Note: the PDK is modified. The flow below ran on IHP SG13G2 with a modified .lib file, in which the cells' delays, pin capacitances and power were randomly rescaled. The results are therefore not those of the original IHP SG13G2. The other PDK files (.lef, .gds, wire RC) are unchanged.

<file path="config.mk">
export PLATFORM = ihp-sg13g2
export DESIGN_NAME = lenet_xfyw_mac_acc
export DESIGN_NICKNAME = d
export VERILOG_FILES = /design/src/rtl/lenet_acc_pkg.sv /design/src/rtl/lenet_requant_u8.sv /design/src/rtl/lenet_xfyw_mac_acc.sv
export SDC_FILE = /design/constraint.sdc
export NUM_CORES = 1
export LEC_CHECK = 0
export BUFFER_PORTS_ARGS = -buffer_cell sg13g2_buf_4
export CAP_MARGIN = 40
export CORE_ASPECT_RATIO = 0.75
export CORE_MARGIN = 35
export CORE_UTILIZATION = 40
export DETAILED_ROUTE_END_ITERATION = 10
export LIB_FILES = /design/modified/sg13g2_stdcell_typ_1p20V_25C.lib
export PLACE_DENSITY = 0.65
export SKIP_CTS_REPAIR_TIMING = 1
export SLEW_MARGIN = 5
export SYNTH_ARGS = -nofsm -noshare
export SYNTH_HDL_FRONTEND = slang
export SYNTH_HIERARCHICAL = 1
export SYNTH_SLANG_ARGS = --single-unit
</file>
<file path="constraint.sdc">
create_clock -name clk -period 3.6 [get_ports clk]
set_clock_uncertainty 0.05 [all_clocks]
set_input_delay 0.18 -clock clk [delete_from_list [all_inputs] [get_ports clk]]
set_output_delay 0.18 -clock clk [all_outputs]
set_load 0.1 [all_outputs]
</file>
<file path="src/rtl/lenet_acc_pkg.sv">
// Shared types and constants for the LeNet product accumulator and requantiser.
// Window FSM states, product/activation widths and a width helper.
package lenet_acc_pkg;

    localparam int PROD_W = 16;
    localparam int Q_W    = 8;

    typedef enum logic {
        ACC  = 1'b0,
        HOLD = 1'b1
    } acc_state_e;

    // Bits needed to count 0..n-1.
    function automatic int clog2(input int n);
        int r;
        int v;
        r = 0;
        v = n - 1;
        while (v > 0) begin
            r++;
            v = v >> 1;
        end
        return r;
    endfunction

endpackage

</file>
<file path="src/rtl/lenet_requant_u8.sv">
// Shift-and-saturate requantisation of an unsigned accumulator to an 8-bit activation.
// Purely combinational so later layers can reuse it on any accumulator width.
module lenet_requant_u8
    import lenet_acc_pkg::*;
#(
    parameter int ACC_W = 24,
    parameter int SHIFT = 8
) (
    input  logic [ACC_W-1:0] acc,
    output logic [Q_W-1:0]   q
);

    logic [ACC_W-1:0] shifted;

    always_comb begin
        shifted = acc >> SHIFT;
        if (shifted > ACC_W'(2**Q_W - 1)) begin
            q = '1;
        end else begin
            q = shifted[Q_W-1:0];
        end
    end

endmodule

</file>
<file path="src/rtl/lenet_xfyw_mac_acc.sv">
// Accumulates N_TERMS unsigned products into a saturating sum and holds the
// raw sum plus its 8-bit requantised activation until the consumer takes it.
module lenet_xfyw_mac_acc
    import lenet_acc_pkg::*;
#(
    parameter  int N_TERMS = 25,
    parameter  int ACC_W   = 24,
    parameter  int SHIFT   = 8,
    localparam int CNT_W   = clog2(N_TERMS)
) (
    input  logic              clk,
    input  logic              rst,
    input  logic              clr,
    input  logic              prod_valid,
    output logic              prod_ready,
    input  logic [PROD_W-1:0] prod,
    output logic              res_valid,
    input  logic              res_ready,
    output logic [ACC_W-1:0]  res_acc,
    output logic [Q_W-1:0]    res_q,
    output logic              res_ovf,
    output logic [CNT_W-1:0]  term_cnt,
    output acc_state_e        state_dbg
);

    // Handshakes: a product transfers on a rising edge where prod_valid && prod_ready;
    // a result transfers on a rising edge where res_valid && res_ready. Both ready/valid
    // outputs are registered, so a taken result frees the input one cycle later.

    localparam logic [CNT_W-1:0] LAST_CNT = CNT_W'(N_TERMS - 1);

    acc_state_e       state;
    logic [ACC_W-1:0] acc;
    logic             ovf;

    logic [ACC_W:0]   sum_full;
    logic [ACC_W-1:0] sum_sat;
    logic             sum_ovf;
    logic             accept;
    logic             last_term;
    logic [Q_W-1:0]   q_next;

    // One spare bit catches the carry so the sum clamps instead of wrapping.
    assign sum_full  = {1'b0, acc} + (ACC_W + 1)'(prod);
    assign sum_ovf   = sum_full[ACC_W];
    assign sum_sat   = sum_ovf ? '1 : sum_full[ACC_W-1:0];
    assign accept    = prod_valid && prod_ready;
    assign last_term = (term_cnt == LAST_CNT);
    assign state_dbg = state;

    lenet_requant_u8 #(
        .ACC_W (ACC_W),
        .SHIFT (SHIFT)
    ) u_requant (
        .acc (sum_sat),
        .q   (q_next)
    );

    always_ff @(posedge clk or posedge rst) begin
        if (rst) begin
            state      <= ACC;
            acc        <= '0;
            term_cnt   <= '0;
            ovf        <= 1'b0;
            prod_ready <= 1'b0;
            res_valid  <= 1'b0;
            res_acc    <= '0;
            res_q      <= '0;
            res_ovf    <= 1'b0;
        end else if (clr) begin
            state      <= ACC;
            acc        <= '0;
            term_cnt   <= '0;
            ovf        <= 1'b0;
            prod_ready <= 1'b1;
            res_valid  <= 1'b0;
        end else begin
            case (state)
                ACC: begin
                    prod_ready <= 1'b1;
                    if (accept) begin
                        if (last_term) begin
                            res_acc    <= sum_sat;
                            res_q      <= q_next;
                            res_ovf    <= ovf | sum_ovf;
                            acc        <= '0;
                            term_cnt   <= '0;
                            ovf        <= 1'b0;
                            res_valid  <= 1'b1;
                            prod_ready <= 1'b0;
                            state      <= HOLD;
                        end else begin
                            acc      <= sum_sat;
                            ovf      <= ovf | sum_ovf;
                            term_cnt <= term_cnt + 1'b1;
                        end
                    end
                end
                HOLD: begin
                    if (res_ready) begin
                        res_valid  <= 1'b0;
                        prod_ready <= 1'b1;
                        state      <= ACC;
                    end
                end
                default: begin
                    state <= ACC;
                end
            endcase
        end
    end

endmodule

</file>
<file path="ihp-sg13g2_excerpts/config.mk">
# Some lines of ihp-sg13g2/config.mk
# A value set with ?= is a default, which the design's own settings replace.
export DONT_USE_CELLS += \
sg13g2_lgcp_1 \
sg13g2_sighold \
sg13g2_slgcp_1 \
sg13g2_dfrbp_2
export IO_PLACER_V ?= Metal2
export IO_PLACER_H ?= Metal3
export CORE_MARGIN ?= 17.5
export PLACE_DENSITY ?= 0.65
export MIN_ROUTING_LAYER    ?= Metal2
export MAX_ROUTING_LAYER    ?= Metal5
</file>
<file path="ihp-sg13g2_excerpts/tech.lef">
# Some lines of ihp-sg13g2/lef/sg13g2_tech.lef
LAYER Metal2
  TYPE ROUTING ;
  DIRECTION VERTICAL ;
  PITCH 0.48 ;
  WIDTH 0.20 ;
END Metal2
LAYER Metal3
  TYPE ROUTING ;
  DIRECTION HORIZONTAL ;
  PITCH 0.42 ;
  WIDTH 0.20 ;
END Metal3
LAYER Metal4
  TYPE ROUTING ;
  DIRECTION VERTICAL ;
  PITCH 0.48 ;
  WIDTH 0.20 ;
END Metal4
LAYER Metal5
  TYPE ROUTING ;
  DIRECTION HORIZONTAL ;
  PITCH 0.42 ;
  WIDTH 0.20 ;
END Metal5
# Some lines of ihp-sg13g2/lef/sg13g2_stdcell.lef
SITE CoreSite
  CLASS CORE ;
  SIZE 0.48 BY 3.78 ;
END CoreSite
</file>
<file path="ihp-sg13g2_excerpts/setRC.tcl">
# Some lines of ihp-sg13g2/setRC.tcl
# Resistance in kohm and capacitance in pF, per um of wire. Final timing uses extracted values instead.
set_layer_rc -layer Metal2 -resistance 2.53519E-03 -capacitance 1.69121E-04
set_layer_rc -layer Metal3 -resistance 1.54329E-03 -capacitance 1.82832E-04
set_layer_rc -layer Metal4 -resistance 6.31424E-04 -capacitance 1.66454E-04
set_layer_rc -layer Metal5 -resistance 6.84051E-04 -capacitance 8.57431E-05
set_wire_rc -signal -resistance 2.07259E-03 -capacitance 1.73072E-04
set_wire_rc -clock -resistance 2.48603E-03 -capacitance 1.44812E-04
</file>
<file path="ihp-sg13g2_excerpts/modified/cells.lib">
/* modified .lib (not the original values) */
/* Excerpt of the modified library that the flow read. Cells: for some kinds of gate, the type with
   the most total area after synthesis of run 1. It also covers part of the worst setup path after
   layout of run 1. Some of that path's arcs have their delay table, with only the index points near
   the path's slews and loads. Of an arc's conditions, only those that set its delay on the path are
   kept. The other tables are samples, cut to their first index points. Other cells, attributes and
   tables are omitted. */
/* /design/modified/sg13g2_stdcell_typ_1p20V_25C.lib (modified) */
library (sg13g2_stdcell_typ_1p20V_25C) {
  delay_model : table_lookup;
  capacitive_load_unit (1,pf);
  leakage_power_unit : "1pW";
  time_unit : "1ns";
  voltage_unit : "1V";
  input_threshold_pct_fall : 50;
  input_threshold_pct_rise : 50;
  nom_voltage : 1.2;
  output_threshold_pct_fall : 50;
  output_threshold_pct_rise : 50;
  slew_lower_threshold_pct_fall : 20;
  slew_lower_threshold_pct_rise : 20;
  slew_upper_threshold_pct_fall : 80;
  slew_upper_threshold_pct_rise : 80;
  power_lut_template (POWER_7x7ds1) {
    variable_1 : input_transition_time;
    variable_2 : total_output_net_capacitance;
  }
  lu_table_template (TIMING_DELAY_7x7ds1) {
    variable_1 : input_net_transition;
    variable_2 : total_output_net_capacitance;
  }
  power_lut_template (passive_POWER_7x1ds1) {
    variable_1 : input_transition_time;
  }
  cell (sg13g2_a21oi_1) {
    area : 9.072;
    cell_leakage_power : 90.4368;
    pin (Y) {
      direction : "output";
      function : "!((A1*A2)+B1)";
    }
    pin (A1) {
      direction : "input";
      capacitance : 0.00364684;
    }
    pin (A2) {
      direction : "input";
      capacitance : 0.00368988;
    }
    pin (B1) {
      direction : "input";
      capacitance : 0.00348273;
    }
  }
  cell (sg13g2_a221oi_1) {
    area : 14.5152;
    pin (Y) {
      direction : "output";
      function : "!((A1*A2)+(B1*B2)+C1)";
      timing () {
        related_pin : "B1";
        timing_sense : negative_unate;
        timing_type : combinational;
        when : "(A1 * !A2 * B2 * !C1)";
        cell_rise (TIMING_DELAY_7x7ds1) {
          index_1 ("0.0186, 0.0966, 0.174");
          index_2 ("0.001, 0.0234");
          values ( \
            "0.0878008, 0.272533", \
            "0.112337, 0.299874", \
            "0.130259, 0.323764" \
          );
        }
      }
    }
    pin (A1) {
      direction : "input";
      capacitance : 0.00358953;
    }
    pin (A2) {
      direction : "input";
      capacitance : 0.00363299;
    }
    pin (B1) {
      direction : "input";
      capacitance : 0.00353868;
    }
    pin (B2) {
      direction : "input";
      capacitance : 0.00365491;
    }
    pin (C1) {
      direction : "input";
      capacitance : 0.00345564;
    }
  }
  cell (sg13g2_and2_1) {
    area : 9.072;
    cell_leakage_power : 90.8226;
    pin (X) {
      direction : "output";
      function : "(A*B)";
      timing () {
        related_pin : "A";
        timing_sense : positive_unate;
        timing_type : combinational;
        cell_rise (TIMING_DELAY_7x7ds1) {
          index_1 ("0.0186, 0.0966");
          index_2 ("0.001, 0.0234");
          values ( \
            "0.0583418, 0.118872", \
            "0.0866687, 0.148056" \
          );
        }
      }
    }
    pin (A) {
      direction : "input";
      capacitance : 0.00294937;
    }
    pin (B) {
      direction : "input";
      capacitance : 0.0029419;
    }
  }
  cell (sg13g2_buf_8) {
    area : 23.5872;
    cell_leakage_power : 526.444;
    pin (X) {
      direction : "output";
      function : "A";
      timing () {
        related_pin : "A";
        timing_sense : positive_unate;
        timing_type : combinational;
        cell_rise (TIMING_DELAY_7x7ds1) {
          index_1 ("0.0186, 0.0966");
          index_2 ("0.001, 0.1872");
          values ( \
            "0.0592226, 0.136434", \
            "0.0992992, 0.177757" \
          );
        }
      }
    }
    pin (A) {
      direction : "input";
      capacitance : 0.0123347;
    }
  }
  cell (sg13g2_dfrbpq_1) {
    area : 48.9888;
    cell_leakage_power : 479.885;
    pin (Q) {
      direction : "output";
      function : "IQ";
      timing () {
        related_pin : "CLK";
        timing_sense : non_unate;
        timing_type : rising_edge;
        cell_fall (TIMING_DELAY_7x7ds1) {
          index_1 ("0.0186, 0.0966");
          index_2 ("0.0234, 0.039");
          values ( \
            "0.204936, 0.238856", \
            "0.241916, 0.275971" \
          );
        }
      }
    }
    pin (CLK) {
      direction : "input";
      capacitance : 0.00265889;
      internal_power () {
        rise_power (passive_POWER_7x1ds1) {
          index_1 ("0.0186, 0.0966");
          values ( \
            "0.00817463, 0.00788877" \
          );
        }
      }
    }
    pin (D) {
      direction : "input";
      capacitance : 0.00136284;
    }
    pin (RESET_B) {
      direction : "input";
      capacitance : 0.00488319;
    }
    ff (IQ,IQN) {
      clear : "RESET_B'";
      clocked_on : "CLK";
      next_state : "D";
    }
  }
  cell (sg13g2_inv_1) {
    area : 5.4432;
    cell_leakage_power : 61.1131;
    pin (Y) {
      direction : "output";
      function : "!(A)";
      timing () {
        related_pin : "A";
        timing_sense : negative_unate;
        timing_type : combinational;
        cell_rise (TIMING_DELAY_7x7ds1) {
          index_1 ("0.0186, 0.0966");
          index_2 ("0.001, 0.0234, 0.039");
          values ( \
            "0.0180969, 0.0747093, 0.112761", \
            "0.0350534, 0.112094, 0.151661" \
          );
        }
      }
    }
    pin (A) {
      direction : "input";
      capacitance : 0.00318287;
    }
  }
  cell (sg13g2_mux2_1) {
    area : 18.144;
    cell_leakage_power : 236.485;
    pin (X) {
      direction : "output";
      function : "(!S*A0)+(S*A1)";
      timing () {
        related_pin : "A0";
        timing_sense : positive_unate;
        timing_type : combinational;
        cell_fall (TIMING_DELAY_7x7ds1) {
          index_1 ("0.0966, 0.174, 0.3294");
          index_2 ("0.001, 0.0234, 0.039");
          values ( \
            "0.114617, 0.181831, 0.215352", \
            "0.135922, 0.205154, 0.238939", \
            "0.167708, 0.241549, 0.276115" \
          );
        }
      }
      internal_power () {
        related_pin : "S";
        rise_power (POWER_7x7ds1) {
          index_1 ("0.0186, 0.0966, 0.174");
          index_2 ("0.001, 0.0234");
          values ( \
            "0.0058999, 0.00614729", \
            "0.00584053, 0.00607537", \
            "0.00582025, 0.00600907" \
          );
        }
      }
    }
    pin (A0) {
      direction : "input";
      capacitance : 0.00369813;
    }
    pin (A1) {
      direction : "input";
      capacitance : 0.00383653;
    }
    pin (S) {
      direction : "input";
      capacitance : 0.00671691;
    }
  }
  cell (sg13g2_nand2_1) {
    area : 7.2576;
    cell_leakage_power : 51.9972;
    pin (Y) {
      direction : "output";
      function : "!(A*B)";
    }
    pin (A) {
      direction : "input";
      capacitance : 0.00294365;
    }
    pin (B) {
      direction : "input";
      capacitance : 0.00303768;
    }
  }
  cell (sg13g2_nand3_1) {
    area : 9.072;
    pin (Y) {
      direction : "output";
      function : "!(A*B*C)";
      timing () {
        related_pin : "A";
        timing_sense : negative_unate;
        timing_type : combinational;
        cell_fall (TIMING_DELAY_7x7ds1) {
          index_1 ("0.174, 0.3294, 0.6408");
          index_2 ("0.001, 0.0234");
          values ( \
            "0.101047, 0.297748", \
            "0.127612, 0.367224", \
            "0.166201, 0.473993" \
          );
        }
      }
    }
    pin (A) {
      direction : "input";
      capacitance : 0.00293737;
    }
    pin (B) {
      direction : "input";
      capacitance : 0.00306968;
    }
    pin (C) {
      direction : "input";
      capacitance : 0.00303875;
    }
  }
  cell (sg13g2_nor2_1) {
    area : 7.2576;
    cell_leakage_power : 73.8019;
    pin (Y) {
      direction : "output";
      function : "!(A+B)";
    }
    pin (A) {
      direction : "input";
      capacitance : 0.00307109;
    }
    pin (B) {
      direction : "input";
      capacitance : 0.00294825;
    }
  }
  cell (sg13g2_nor4_2) {
    area : 21.7728;
    pin (Y) {
      direction : "output";
      function : "!(A+B+C+D)";
      timing () {
        related_pin : "B";
        timing_sense : negative_unate;
        timing_type : combinational;
        cell_rise (TIMING_DELAY_7x7ds1) {
          index_1 ("0.0966, 0.174");
          index_2 ("0.001, 0.0468, 0.078, 0.1296");
          values ( \
            "0.177892, 0.550676, 0.800268, 1.21255", \
            "0.200183, 0.579342, 0.829462, 1.24193" \
          );
        }
      }
    }
    pin (A) {
      direction : "input";
      capacitance : 0.00581647;
    }
    pin (B) {
      direction : "input";
      capacitance : 0.00577433;
    }
    pin (C) {
      direction : "input";
      capacitance : 0.00572878;
    }
    pin (D) {
      direction : "input";
      capacitance : 0.00558931;
    }
  }
  cell (sg13g2_o21ai_1) {
    area : 9.072;
    cell_leakage_power : 79.7832;
    pin (Y) {
      direction : "output";
      function : "!((A1+A2)*B1)";
      timing () {
        related_pin : "A1";
        timing_sense : negative_unate;
        timing_type : combinational;
        cell_fall (TIMING_DELAY_7x7ds1) {
          index_1 ("0.0186, 0.0966");
          index_2 ("0.001, 0.0234");
          values ( \
            "0.0653432, 0.199351", \
            "0.103229, 0.248943" \
          );
        }
      }
      internal_power () {
        related_pin : "B1";
        rise_power (POWER_7x7ds1) {
          index_1 ("0.0186, 0.0966, 0.174");
          index_2 ("0.001, 0.0234, 0.039");
          values ( \
            "0.00126008, 0.0016422, 0.00163653", \
            "0.00114597, 0.00146658, 0.00149558", \
            "0.00125629, 0.00135895, 0.00146041" \
          );
        }
      }
    }
    pin (A1) {
      direction : "input";
      capacitance : 0.00401214;
    }
    pin (A2) {
      direction : "input";
      capacitance : 0.00397531;
    }
    pin (B1) {
      direction : "input";
      capacitance : 0.00381946;
    }
  }
  cell (sg13g2_or2_1) {
    area : 9.072;
    cell_leakage_power : 126.385;
    pin (X) {
      direction : "output";
      function : "(A+B)";
    }
    pin (A) {
      direction : "input";
      capacitance : 0.00278969;
    }
    pin (B) {
      direction : "input";
      capacitance : 0.00259575;
    }
  }
  cell (sg13g2_or4_1) {
    area : 14.5152;
    pin (X) {
      direction : "output";
      function : "(A+B+C+D)";
      timing () {
        related_pin : "C";
        timing_sense : positive_unate;
        timing_type : combinational;
        cell_rise (TIMING_DELAY_7x7ds1) {
          index_1 ("0.0966, 0.174, 0.3294");
          index_2 ("0.0234, 0.039, 0.0648");
          values ( \
            "0.225059, 0.282727, 0.377517", \
            "0.261305, 0.318884, 0.413638", \
            "0.314897, 0.372534, 0.466143" \
          );
        }
      }
    }
    pin (A) {
      direction : "input";
      capacitance : 0.00292427;
    }
    pin (B) {
      direction : "input";
      capacitance : 0.00282178;
    }
    pin (C) {
      direction : "input";
      capacitance : 0.00278476;
    }
    pin (D) {
      direction : "input";
      capacitance : 0.00269199;
    }
  }
  cell (sg13g2_xnor2_1) {
    area : 14.5152;
    cell_leakage_power : 149.971;
    pin (Y) {
      direction : "output";
      function : "!(A^B)";
      timing () {
        related_pin : "A";
        timing_sense : non_unate;
        timing_type : combinational;
        cell_rise (TIMING_DELAY_7x7ds1) {
          index_1 ("0.0186, 0.0966, 0.174");
          index_2 ("0.001, 0.0234, 0.039");
          values ( \
            "0.070171, 0.240475, 0.356488", \
            "0.1057, 0.281972, 0.398454", \
            "0.127771, 0.317813, 0.435301" \
          );
        }
      }
    }
    pin (A) {
      direction : "input";
      capacitance : 0.00528448;
    }
    pin (B) {
      direction : "input";
      capacitance : 0.00478301;
    }
  }
}
</file>
The following results are with the modified .lib, not the original.
* After elaboration in Yosys (flattened, before gate mapping)
Cells that the tools add are included.
** Word-level totals
- Output and inout port bits :: 41
- Register bits :: 66
- Logic and storage cells :: 54
** Operators by class
- Multiplexer cells :: 29
- Reductions and logical operators :: 5
- Bitwise gates (word level) :: 3
- Equality and inequality tests :: 5
- $lt $le $gt $ge :: 1
- Add/subtract/negate cells :: 2
** Operator list (number)
- 24-bit 2-to-1 mux :: 5
- 24-bit by 16-bit adder with 25-bit output :: 1
- 5-bit 2-to-1 mux :: 4
- 16-bit by 8-bit > comparator with 1-bit output (second input constant) :: 1
- 1-bit 2-to-1 mux :: 16
- 3-bit inequality test (second input constant) :: 3
- 8-bit 2-to-1 mux :: 1
- 1-bit case mux with 2 select lines :: 3
- 5-bit by 1-bit adder with 5-bit output (second input constant) :: 1
- 5-bit equality test (second input constant) :: 1
- 4-bit AND reduction :: 1
- 3-bit AND reduction :: 1
- 2-bit inequality test (second input constant) :: 1
- 1-bit inverter :: 2
- 2-bit AND reduction :: 1
- 2-bit nonzero test :: 1
- 1-bit logical AND :: 1
- 1-bit OR :: 1

* Depth between registers and ports, before layout
Gate-level depths: netlist of run 1.
- Word-level depth :: 6
- Mapped depth :: 14
- Depth with buffers taken out :: 12

* By module
Netlist of run 1, hierarchy kept.
** Modules (own cells, without submodules)
- lenet_xfyw_mac_acc :: area an instance 7533.2 um^2, cells an instance 469, times used 1
- lenet_requant_u8 :: area an instance 145.2 um^2, cells an instance 10, times used 1

* Worst setup path after synthesis of run 1
OpenSTA, ideal clock, no wires.
- Path kind :: reg2reg
- Start :: register acc[1]
- End :: register res_q[0]
- Arrival time :: 2.365 ns
- Setup slack :: 1.063 ns
- Cell stages (with the launch flop) :: 14
- Setup time :: 0.122 ns
- Path buffers :: 2
- Path through :: dfrbpq_1 > nor2_2 > o21ai_1 > a221oi_1 > or4_1 > buf_4 > nand3_1 > a21o_1 > buf_4 > nand4_1 > mux2_1 > nor4_2 > nand3b_1 > mux2_1
** Between the ends
- Longest elaborated chain between the ends :: 4
** RTL lines
- start: declaration :: RTL line lenet_xfyw_mac_acc.sv:33 : logic [ACC_W-1:0] acc;
- start signal: assignment :: RTL line lenet_xfyw_mac_acc.sv:93 : acc <= sum_sat;
- 24-bit by 16-bit adder with 25-bit output :: RTL line lenet_xfyw_mac_acc.sv:44 : assign sum_full = {1'b0, acc} + (ACC_W + 1)'(prod);
- 24-bit 2-to-1 mux :: RTL line lenet_xfyw_mac_acc.sv:46 : assign sum_sat = sum_ovf ? '1 : sum_full[ACC_W-1:0];
- via sum_sat[22] :: RTL line lenet_xfyw_mac_acc.sv:37 : logic [ACC_W-1:0] sum_sat;
- 16-bit by 8-bit > comparator with 1-bit output :: RTL line lenet_requant_u8.sv:17 : if (shifted > ACC_W'(2**Q_W - 1)) begin
- 8-bit 2-to-1 mux :: RTL line lenet_requant_u8.sv:17
- via q_next[0] :: RTL line lenet_xfyw_mac_acc.sv:41 : logic [Q_W-1:0] q_next;
- end signal: assignment :: RTL line lenet_xfyw_mac_acc.sv:84 : res_q <= q_next;
- end: declaration :: RTL line lenet_xfyw_mac_acc.sv:20 : output logic [Q_W-1:0] res_q,
The timed path passes the listed nets, and every way through them passes these cells.
A chain may end at the register's enable or synchronous reset.

* Worst setup path after layout of run 1
Ends and elaborated chain as after synthesis.

* The excerpt's cells in the synthesized netlist of run 1
** Instances and area
- dfrbpq_1 :: number 66, area 3233.3 um^2
- mux2_1 :: number 35, area 635.0 um^2
- o21ai_1 :: number 41, area 372.0 um^2
- nand2_1 :: number 44, area 319.3 um^2
- a21oi_1 :: number 28, area 254.0 um^2
- nor2_1 :: number 33, area 239.5 um^2
- a221oi_1 :: number 14, area 203.2 um^2
- xnor2_1 :: number 11, area 159.7 um^2
- and2_1 :: number 15, area 136.1 um^2
- inv_1 :: number 22, area 119.8 um^2
- buf_8 :: number 5, area 117.9 um^2
- nand3_1 :: number 11, area 99.8 um^2
- or2_1 :: number 7, area 63.5 um^2
- or4_1 :: number 4, area 58.1 um^2
- nor4_2 :: number 2, area 43.5 um^2
- types not in the excerpt (24) :: number 141, area 1623.7 um^2
- all cells :: number 479, area 7678.3 um^2

* Cell delays on the worst setup path of the routed design of run 1
Loads are pin plus wire capacitance. Wire resistance can move a delay away from a plain table lookup.
** Launch
- Path kind :: reg2reg
- Launch clock arrival :: 0.3739 ns
** Arc by arc
- dfrbpq_1 :: pins CLK->Q, edges rise->fall, input wire delay 0.0000 ns, input transition 0.0317 ns, load capacitance 0.0241 pF, arc delay 0.2124 ns
- nor2_2 :: pins A->Y, edges fall->rise, input wire delay 0.0004 ns, input transition 0.0782 ns, load capacitance 0.0088 pF, arc delay 0.1113 ns
- o21ai_1 :: pins A1->Y, edges rise->fall, input wire delay 0.0000 ns, input transition 0.0770 ns, load capacitance 0.0150 pF, arc delay 0.1828 ns
- a221oi_1 :: pins B1->Y, edges fall->rise, input wire delay 0.0003 ns, input transition 0.1499 ns, load capacitance 0.0229 pF, arc delay 0.3120 ns
- or4_1 :: pins C->X, edges rise->rise, input wire delay 0.0005 ns, input transition 0.3128 ns, load capacitance 0.0393 pF, arc delay 0.3675 ns
- nand3_1 :: pins A->Y, edges rise->fall, input wire delay 0.0006 ns, input transition 0.2199 ns, load capacitance 0.0145 pF, arc delay 0.2350 ns
- a21o_1 :: pins A2->X, edges fall->fall, input wire delay 0.0002 ns, input transition 0.1989 ns, load capacitance 0.0265 pF, arc delay 0.2142 ns
- nand3_1 :: pins C->Y, edges fall->rise, input wire delay 0.0002 ns, input transition 0.0877 ns, load capacitance 0.0447 pF, arc delay 0.2293 ns
- o21ai_1 :: pins B1->Y, edges rise->fall, input wire delay 0.0002 ns, input transition 0.2331 ns, load capacitance 0.0132 pF, arc delay 0.2110 ns
- nor4_2 :: pins B->Y, edges fall->rise, input wire delay 0.0002 ns, input transition 0.1728 ns, load capacitance 0.0483 pF, arc delay 0.5898 ns
- nand3b_1 :: pins B->Y, edges rise->fall, input wire delay 0.0010 ns, input transition 0.6035 ns, load capacitance 0.0061 pF, arc delay 0.2406 ns
- mux2_1 :: pins A0->X, edges fall->fall, input wire delay 0.0001 ns, input transition 0.1712 ns, load capacitance 0.0026 pF, arc delay 0.1400 ns
** End of the path
- Arrival time :: 3.4235 ns
- Required time :: 3.8091 ns
- Setup slack :: 0.3856 ns

The following results are with the modified .lib, not the original.
==> results.md, run 1 <==
- sg13g2_nor4_2 — master of the slowest instance on the critical path
- 0.516 — final estimated routing congestion in global placement
- acc[1] — startpoint of the worst-slack reg-to-reg timing path
- 62 — number of top-level pins
- 3,754 — total number of vias
- flop — Critical Path End Type
- false — RSZ-0062 raised after global routing
- 4 — Ys Warns
- 0 — number of antenna violations at the first check in global routing
- 6.49 — post-detailed-route via-to-cell ratio
- 3.21 ns — post-layout min period
- built — CTS tree
- 0.37 ns — latest clock arrival within the worst-skew pair
- 8280 um — Metal3 WL post-DR
- 13,600 um — post-detail-place hpwl
- res_q[0] — RR Endpoint
- 190 um — height of the die
- sg13g2_buf_8 — CTS root buf
- 0 — remaining antenna violation count after routing
- acc[1] — first element of the critical path
- 419 nW — P_leak
- 14.5 mV — Worst VDD drop
- 24.1% — Sw Share
- fanout limit — violated checks
- Metal4 — Max Used Layer
- nor2_2 -> o21ai_1 -> a221oi_1 -> or4_1 -> nand3_1 -> a21o_1 -> nand3_1 -> o21ai_1 -> nor4_2 -> nand3b_1 -> mux2_1 — cell-by-cell listing of the critical path
- 311 MHz — fmax
- 8 — largest fanout on the critical path
- 230 um — overall die width
- 29.5 um — post-detailed-route wirelength per cell
- 187 — Detailed Route Iter0 Violations
- 0 — Fin. Hold Viols
- 2 — maximum buffer depth of the clock tree
- 0 — total overflow reported by the global router
- 4 — count of TritonRoute iterations in the first routing pass
- 11 — worst reg-to-reg path cell count
- 51.2% — clock power share
- 232 nW/um^2 — power density relative to cell area
- 1 — max-fanout violation count
- 51.3% — Util after Layout
- 18,100 um^2 — standard cell core area
- 0 — tap cell instance count
- 0.39 ns — flop2flop setup slack
- 399 um — wire length on Metal4
- 59.8% — Slew Limit Headroom
- 0.03 ns — Reg clk slew, reported paths
- 3.81 ns — data required time at the worst endpoint
- 3,884 — via count of the first global-routing pass
- 499 — nets in the synthesized netlist
- flop — startpoint type of the worst setup path
- 17.6% — fraction of layout cells with a size suffix above 1
- complete, but fails checks — run status
- 0.59 ns — Largest stage delay, worst path
- 478 — number of cells produced by synthesis
- 0 — final slew viol count
- 66 — clock sink total
- 0 ns — setup TNS
- 3.42 ns — Crit path arrival time
- 1.63 mW — internal cell power
- 519 uW — switching power of the nets
- 4 — Max H-tree Level
- 0 — final setup fails
- 0 — total of max-cap violations
- 17,100 um — aggregate routed wire length
- 7670 um^2 — post-synth design cell area
- 61 — Port Buf Inserts
- 0 — drc violations
- 17 — clock buffer count from CTS
- 17 — largest net degree at the start of global routing
- 42.3% — initial standard-cell utilization of the core
- 1.01 ns — transition time at the pin with the least slew margin
- 16.1 um^2 — Post-Synthesis Mean Instance Area
- reg -> reg — critical path class
- 8380 um — routed length on Metal2
- 30 — row count
- 26,200 um — global-route wire length before repair
- 5.23% — total global routing track utilization
- 36.1% — sequential share of power
- 0 — antenna diode count
- 21.2% — Layout area overhead
- in -> reg — class of the tightest hold or removal check
- 12.7% — combinational fraction of design power
- 43,700 um^2 — full die area
- 89.3% — fraction of the cycle the final worst path needs
- res_q[0] — worst setup path end
- 587 — NumNets Final
-- through the flow --
stage | setup WS [ns] | hold slack, ns | instance area, um^2 | total power, mW | instances
2_1_floorplan | 1.06 | 0.216 | 7670 | 0.977 | 478
3_3_place_gp | 0.490 | 0.239 | 8460 | 1.05 | 546
3_5_place_dp | 0.359 | 0.239 | 8460 | 1.05 | 546
4_1_cts | 0.345 | -0.0899 | 9280 | 2.17 | 577
5_1_grt | 0.0578 | 0.120 | 9300 | 2.23 | 578
6_report | 0.386 | 0.0966 | 9300 | 2.15 | 578
-- per-layer routing --
layer   GRT usage [%]  vias to the layer above
Metal3           9.36                       74
Metal5              0                        -
Metal1              -                     1942
Metal4         0.0196                        0
Metal2           11.7                     1738
-- cell type report --
cell class                 instances  area, um^2
timing repair buffer              93        1130
multi-input combinational        367        4000
fill                            1059        8830
sequential                        66        3230
clock inverter                    14        76.2
clock buffer                      17         749
inverter                          21         114
-- layout by cell type, fill, tap and decap left out, drive strengths merged --
| cell type | n |
|---|---|
| buf | 109 |
| dfrbpq | 66 |
| nand2 | 53 |
| o21ai | 41 |
| inv | 35 |
| mux2 | 35 |
| nor2 | 35 |
| a21oi | 29 |
| a21o | 19 |
| nor3 | 19 |
| and2 | 16 |
| a221oi | 14 |
| nand2b | 13 |
| nand3 | 11 |
| xor2 | 11 |
| xnor2 | 11 |
| nand3b | 10 |
| or2 | 10 |
| nand4 | 9 |
| nor4 | 7 |
| and3 | 6 |
| a22oi | 6 |
| or4 | 6 |
| and4 | 4 |
| or3 | 2 |
| dlygate4sd3 | 1 |
-- power groups by stage --
stage	Sequential (mW)	Clock, mW	Combinational, mW
finish	0.778	1.10	0.273
global route	0.780	1.15	0.301
CTS	0.777	1.12	0.271
detailed placement	0.785	0	0.268
global placement	0.784	0	0.262
floorplan	0.785	0	0.192
-- state kept, by name (all words and copies together) (netlist names) --
register,cells
acc,24
prod_ready,1
state_dbg,1
res_acc,24
res_valid,1
res_q,8
res_ovf,1
term_cnt,5
ovf,1
-- how the worst min path moves through the flow --
stage | start | end | cells past startpoint
finish | clr | res_valid | 3
floorplan | res_ready | res_valid | 1
detailed placement | res_acc[13] | res_acc[13] | 2
global placement | res_valid | res_valid | 2
global route | clr | res_valid | 3
CTS | res_ready | res_valid | 2
-- critical path, delay by kind of cell, from the launching register on --
kind / cells / cell delay [ns]
and+or+nand+nor: 6 / 1.78
AOI/OAI and AO/OA: 4 / 0.91
DFF: 1 / 0.21
muxes: 1 / 0.14
Power figures use the tool's default switching activity.
==> run 2, diff against run 1 <==
--- a/config.mk
+++ b/config.mk
@@ -5,14 +5,14 @@
 export SDC_FILE = /design/constraint.sdc
 export NUM_CORES = 1
 export LEC_CHECK = 0
-export BUFFER_PORTS_ARGS = -buffer_cell sg13g2_buf_4
+export ABC_AREA = 1
+export BUFFER_PORTS_ARGS = -buffer_cell sg13g2_buf_2
 export CAP_MARGIN = 40
 export CORE_ASPECT_RATIO = 0.75
 export CORE_MARGIN = 35
 export CORE_UTILIZATION = 40
 export DETAILED_ROUTE_END_ITERATION = 10
 export LIB_FILES = /design/modified/sg13g2_stdcell_typ_1p20V_25C.lib
-export PLACE_DENSITY = 0.65
 export SKIP_CTS_REPAIR_TIMING = 1
 export SLEW_MARGIN = 5
 export SYNTH_ARGS = -nofsm -noshare
The following results are with the modified .lib, not the original.
==> run 2 against run 1 <==
- the flow still finishes with violations (fanout limit)
- sequential share of layout area up 5.8 points
- synthesized cell count down 10%
- cell area down 14%
- utilization down 0.41 points
- non-clock buffer count down 11
- total power down 2.4%
==> results.md, run 2 <==
- 0.492 — final estimated routing congestion in global placement
- 10,600 um — post-detail-place hpwl
- 24.8 um — post-detailed-route wirelength per cell
- reg -> reg — critical path class
- 61 — Port Buf Inserts
- 17 — clock buffer count from CTS
- 1 — max-fanout violation count
- 36.8% — sequential share of power
- 0 ns — setup TNS
- false — RSZ-0062 raised after global routing
- 903 — Filler Cell Count
- in -> reg — class of the tightest hold or removal check
- 3.82 ns — data required time at the worst endpoint
- 20,400 um — global-route wire length before repair
- 218 um — overall die width
- 22.0% — fraction of layout cells with a size suffix above 1
- 0 — antenna diode count
- 0 — total of max-cap violations
- 2 — count of buffer and inverter cells on the critical path
- 450 — nets in the synthesized netlist
- 3,172 — via count of the first global-routing pass
- 4 — Ys Warns
- 5.41 — post-detailed-route via-to-cell ratio
- 0 — number of antenna violations at the first check in global routing
- 429 — number of cells produced by synthesis
- flop — Critical Path End Type
- 0 — drc violations
- sg13g2_buf_8 — CTS root buf
- built — CTS tree
- 82.0% — fraction of the cycle the final worst path needs
- 6570 um^2 — post-synth design cell area
- 0.38 ns — latest clock arrival within the worst-skew pair
- 2.95 ns — post-layout min period
- 483 uW — switching power of the nets
- sg13g2_nand2_2 — dominant cell type by count on the critical path
- 17 — largest net degree at the start of global routing
- 4 — Max H-tree Level
- 1.62 mW — internal cell power
- 23.0% — Sw Share
- 62 — number of top-level pins
- sg13g2_nor2_2 — master of the slowest instance on the critical path
- 66 — clock sink total
- 15,600 um^2 — standard cell core area
- 4.56% — total global routing track utilization
- 39,400 um^2 — full die area
- 0.577 ns — transition time at the pin with the least slew margin
- flop — startpoint type of the worst setup path
- 4 — count of TritonRoute iterations in the first routing pass
- 540 — NumNets Final
- 181 um — height of the die
- sg13g2_inv_1 (83), sg13g2_dfrbpq_1 (66), sg13g2_nand2_1 (61), sg13g2_buf_2 (61), sg13g2_nor2_1 (44) — leading cell types in the layout, fill and taps excluded
- fanout limit — violated checks
- complete, but fails checks — run status
- 28 — row count
- acc: 24 flops, res_acc: 24 flops, res_q: 8 flops — Top Registers
- 42.0% — initial standard-cell utilization of the core
- simple AND/OR/NAND/NOR gates — kind of cell adding the most delay to the critical path
- 15.3 um^2 — Post-Synthesis Mean Instance Area
- 264 nW/um^2 — power density relative to cell area
- 0 — final slew viol count
- 0 — remaining antenna violation count after routing
- 0.628 ns — worst slack, placed
- 0 — tap cell instance count
- 2.10 mW — Design Power
- 21.3% — Layout area overhead
- 0.28 ns — Largest stage delay, worst path
- 363 nW — P_leak
- 0 — final setup fails
- 0.03 ns — Reg clk slew, reported paths
- 0.647 ns — slack of the critical path
- sg13g2_inv_1 — leading cell type in the layout, fill and taps excluded
- 77.0% — Slew Limit Headroom
- 339 MHz — fmax
- 2,871 — total number of vias
- 12.6 mV — Worst VDD drop
- 8 — largest fanout on the critical path
- 52.5% — clock power share
- 0 — Fin. Hold Viols
- 10.7% — combinational fraction of design power
- 3.17 ns — Crit path arrival time
- 70 — Detailed Route Iter0 Violations
- 2 — maximum buffer depth of the clock tree
- 0 — total overflow reported by the global router
- 13,200 um — aggregate routed wire length
==> run 2: cell types whose count changed in the layout (fill, tap and decap cells not counted), moves of 14 or more <==
cell / change
sg13g2_o21ai_1: -20
sg13g2_nor3_1: -16
sg13g2_nand2_1: +17
sg13g2_buf_2: +61
sg13g2_buf_4: -61
sg13g2_a221oi_1: -14
sg13g2_a21o_1: -14
sg13g2_inv_1: +48
==> run 2: worst paths after layout <==
path / slack (ns) / from / to / cells past startpoint
worst max-delay path: 0.65 / acc[2] / res_q[4] / 26
worst min-delay path: 0.01 / res_ready / prod_ready / 3
worst max register to register: 0.65 / acc[2] / res_q[4] / 26
worst min register to register: 0.24 / res_valid / res_valid / 2
max in group asynchronous: 2.55 / rst / res_q[3] / 5
min in group asynchronous: 0.06 / rst / res_acc[2] / 2
==> run 2: power by group through the flow <==
stage | clock [mW] | combinational [mW] | sequential [mW]
after floorplan | 0 | 0.160 | 0.796
after global placement | 0 | 0.224 | 0.780
after detailed placement | 0 | 0.225 | 0.781
after CTS | 1.12 | 0.226 | 0.774
after global routing | 1.15 | 0.250 | 0.776
final | 1.10 | 0.224 | 0.774
==> run 2: layout make-up <==
class / count / area [um^2] / area share (%)
multi-input cells: 281 / 2810 / 35.2
repair buffers: 82 / 706 / 8.86
flip-flops and latches: 66 / 3230 / 40.6
clock inverters: 14 / 76.2 / 0.957
clock buffers: 17 / 749 / 9.41
inverters: 71 / 394 / 4.94
==> run 2: stage by stage <==
stage | util [%] | area (um^2) | cells | hold slack, ns
final | 50.9 | 7970 | 531 | 0.0134
after global routing | 50.9 | 7970 | 531 | 0.0123
after CTS | 50.9 | 7970 | 531 | -0.00841
after detailed placement | 45.6 | 7140 | 500 | 0.241
after global placement | 45.6 | 7140 | 500 | 0.237
after floorplan | - | 6570 | 429 | 0.232
==> run 2: worst register-to-register path, stage delays in order (launching register included) <==
cell and delay (ns):
sg13g2_dfrbpq_1 0.20, sg13g2_xor2_1 0.20, sg13g2_nand2_1 0.10, sg13g2_nand2_1 0.08, sg13g2_nand2_2 0.07, sg13g2_nand2_2 0.06, sg13g2_nand2_2 0.07, sg13g2_a21oi_2 0.08
sg13g2_nand2_1 0.08, sg13g2_nand2_2 0.06, sg13g2_nand2_2 0.06, sg13g2_nand2_2 0.07, sg13g2_nand2_2 0.06, sg13g2_nand2_2 0.06, sg13g2_nand2_2 0.08, sg13g2_a21oi_2 0.08
sg13g2_nand2_2 0.08, sg13g2_a21oi_2 0.12, sg13g2_nand2_2 0.11, sg13g2_nor2_2 0.28, sg13g2_inv_4 0.11, sg13g2_buf_1 0.21, sg13g2_nand2_2 0.11, sg13g2_nor2_2 0.06
sg13g2_and2_2 0.12, sg13g2_nand3_1 0.07, sg13g2_mux2_1 0.09
==> run 2: layer usage <==
metal	global-route usage (%)	up-vias	routed length, um
Metal5	0	-	0
Metal4	0	0	138
Metal3	8.23	23	6360
Metal2	10.2	1266	6670
Metal1	-	1582	-
==> run 3, diff against run 2 <==
--- a/config.mk
+++ b/config.mk
@@ -5,7 +5,7 @@
 export SDC_FILE = /design/constraint.sdc
 export NUM_CORES = 1
 export LEC_CHECK = 0
-export ABC_AREA = 1
+export ABC_AREA = 0
 export BUFFER_PORTS_ARGS = -buffer_cell sg13g2_buf_2
 export CAP_MARGIN = 40
 export CORE_ASPECT_RATIO = 0.75
==> constraint.sdc (replaced) <==
create_clock -name clk -period 3 [get_ports clk]
set_clock_uncertainty 0.05 [all_clocks]
set_input_delay 0.15 -clock clk [delete_from_list [all_inputs] [get_ports clk]]
set_output_delay 0.15 -clock clk [all_outputs]
set_load 0.1 [all_outputs]
The following results are with the modified .lib, not the original.
==> run 3 against run 2 <==
- global-route usage is 0.67 points higher
- maximum frequency is 3.9% higher
- routed wire length increased by 32%
- largest cell class is now multi-input gates
- the run still ends with fanout limit unresolved
- cell count up 12%
- setup slack worse by 0.49 ns
- die area grew 11%
- flip-flop and latch count unchanged
- critical endpoint is now res_acc[16]
- combinational power increased by 52%
==> results.md, run 3 (synthesized netlist as in run 1, its figures left out) <==
- 17 — clock buffer count from CTS
- 0 — final setup fails
- 3,770 — total number of vias
- 61 — Port Buf Inserts
- flop — Critical Path End Type
- 197 — Detailed Route Iter0 Violations
- 287 nW/um^2 — power density relative to cell area
- in -> async — class of the tightest hold or removal check
- 8170 um^2 — post-detailed-placement cell area
- 29.2 um — post-detailed-route wirelength per cell
- 552 — number of cells in the design after placement
- 2 — maximum buffer depth of the clock tree
- 18,100 um^2 — standard cell core area
- 94.7% — fraction of the cycle the final worst path needs
- 17,400 um — aggregate routed wire length
- 0 — final slew viol count
- 0 — remaining antenna violation count after routing
- 43,700 um^2 — full die area
- 30 — row count
- 0% — Global Route Metal4 Usage
- 6 — largest fanout on the critical path
- 0.03 ns — Reg clk slew, reported paths
- 0 — number of antenna violations at the first check in global routing
- sg13g2_buf_8 — CTS root buf
- 3.21 ns — data required time at the worst endpoint
- true — RSZ-0062 raised after global routing
- 0 — Fin. Hold Viols
- 11.8% — Metal2 global-route usage
- 4 — Max H-tree Level
- 0.16 ns — flop2flop setup slack
- 0.38 ns — latest clock arrival within the worst-skew pair
- 190 um — height of the die
- built — CTS tree
- 3,924 — via count of the first global-routing pass
- acc: 24 flops, res_acc: 24 flops, res_q: 8 flops — Top Registers
- 0 — antenna diode count
- 427 nW — P_leak
- 0.519 — final estimated routing congestion in global placement
- 9120 um^2 — final design area excluding fillers
- 9.29% — global routing usage on Metal3
- 62 — number of top-level pins
- 4 — count of TritonRoute iterations in the first routing pass
- 6.31 — post-detailed-route via-to-cell ratio
- nor2_2 -> o21ai_1 -> a221oi_1 -> or4_1 -> nand3_1 -> a21o_1 -> nand3_1 -> o21ai_1 -> buf_1 -> buf_1 -> buf_1 -> buf_1 -> buf_1 -> buf_1 -> buf_1 -> mux2_1 — cell-by-cell listing of the critical path
- sg13g2_dfrbpq_1 (66), sg13g2_buf_2 (66), sg13g2_buf_1 (45) — leading cell types in the layout, fill and taps excluded
- 3.96 mV — Worst VDD drop
- 1 — max-fanout violation count
- flop — startpoint type of the worst setup path
- sg13g2_or4_1 — master of the slowest instance on the critical path
- acc[1] — startpoint of the worst-slack reg-to-reg timing path
- 75.3% — Slew Limit Headroom
- 7 — count of buffer and inverter cells on the critical path
- 18.9% — Layout area overhead
- 230 um — overall die width
- 606 — NumNets Final
- 0 — drc violations
- fanout limit — violated checks
- 16 — worst reg-to-reg path cell count
- res_acc[16] — RR Endpoint
- 18.1% — fraction of layout cells with a size suffix above 1
- simple AND/OR/NAND/NOR gates — kind of cell adding the most delay to the critical path
- 66 — clock sink total
- reg -> reg — critical path class
- 17 — largest net degree at the start of global routing
- complete, but fails checks — run status
- 0 ns — setup TNS
- 3.05 ns — Crit path arrival time
- 352 MHz — fmax
- 26,300 um — global-route wire length before repair
- 2.84 ns — post-layout min period
- 5.23% — total global routing track utilization
- 597 — Finished Layout Cells
- 0 — tap cell instance count
- Metal2 — most used routing layer in global routing
- 0 — total of max-cap violations
- 0 — total overflow reported by the global router
- 2.62 mW — Design Power
- 0.43 ns — Largest stage delay, worst path
- 0.620 ns — transition time at the pin with the least slew margin
- 16 — Worst path depth
- 13,500 um — post-detail-place hpwl
- 42.3% — initial standard-cell utilization of the core
- sg13g2_buf_1 — dominant cell type by count on the critical path
[run 3: how the worst max path moves through the flow]
stage                     slack, ns          end     from
after floorplan                0.46     res_q[0]   acc[1]
after global placement         0.19     res_q[7]  prod[0]
after detailed placement       0.04     res_q[4]   acc[1]
after CTS                      0.03     res_q[4]   acc[1]
after global routing          -0.07  res_acc[16]   acc[1]
final                          0.16  res_acc[16]   acc[1]
[run 3: layout make-up]
cell class	count	area, um^2
Inverter	21	114
Multi-Input combinational cell	367	4010
Clock inverter	14	76.2
Timing Repair Buffer	112	942
Fill cell	1021	9000
Sequential cell	66	3230
Clock buffer	17	749
[run 3: metrics by stage]
stage	utilization, %	hold slack, ns	setup WS (ns)
2_1_floorplan	-	0.186	0.463
3_3_place_gp	45.1	0.234	0.188
3_5_place_dp	45.1	0.236	0.0406
4_1_cts	49.6	-0.120	0.0326
5_1_grt	50.3	0.0274	-0.0674
6_report	50.3	0.0492	0.158
[run 3: layer usage]
| metal | wire, um | part of all wire, % | vias up |
|---|---|---|---|
| Metal5 | 0 | 0 | - |
| Metal4 | 297 | 1.7 | 0 |
| Metal3 | 8410 | 48 | 61 |
| Metal2 | 8740 | 50 | 1729 |
| Metal1 | - | - | 1980 |
[run 3: power by group]
| group | total, mW | switching, mW | internal (mW) |
|---|---|---|---|
| Clock | 1.34 | 0.402 | 0.941 |
| Combinational | 0.340 | 0.217 | 0.123 |
| Sequential | 0.933 | 0.0288 | 0.904 |
| Total | 2.62 | 0.647 | 1.97 |
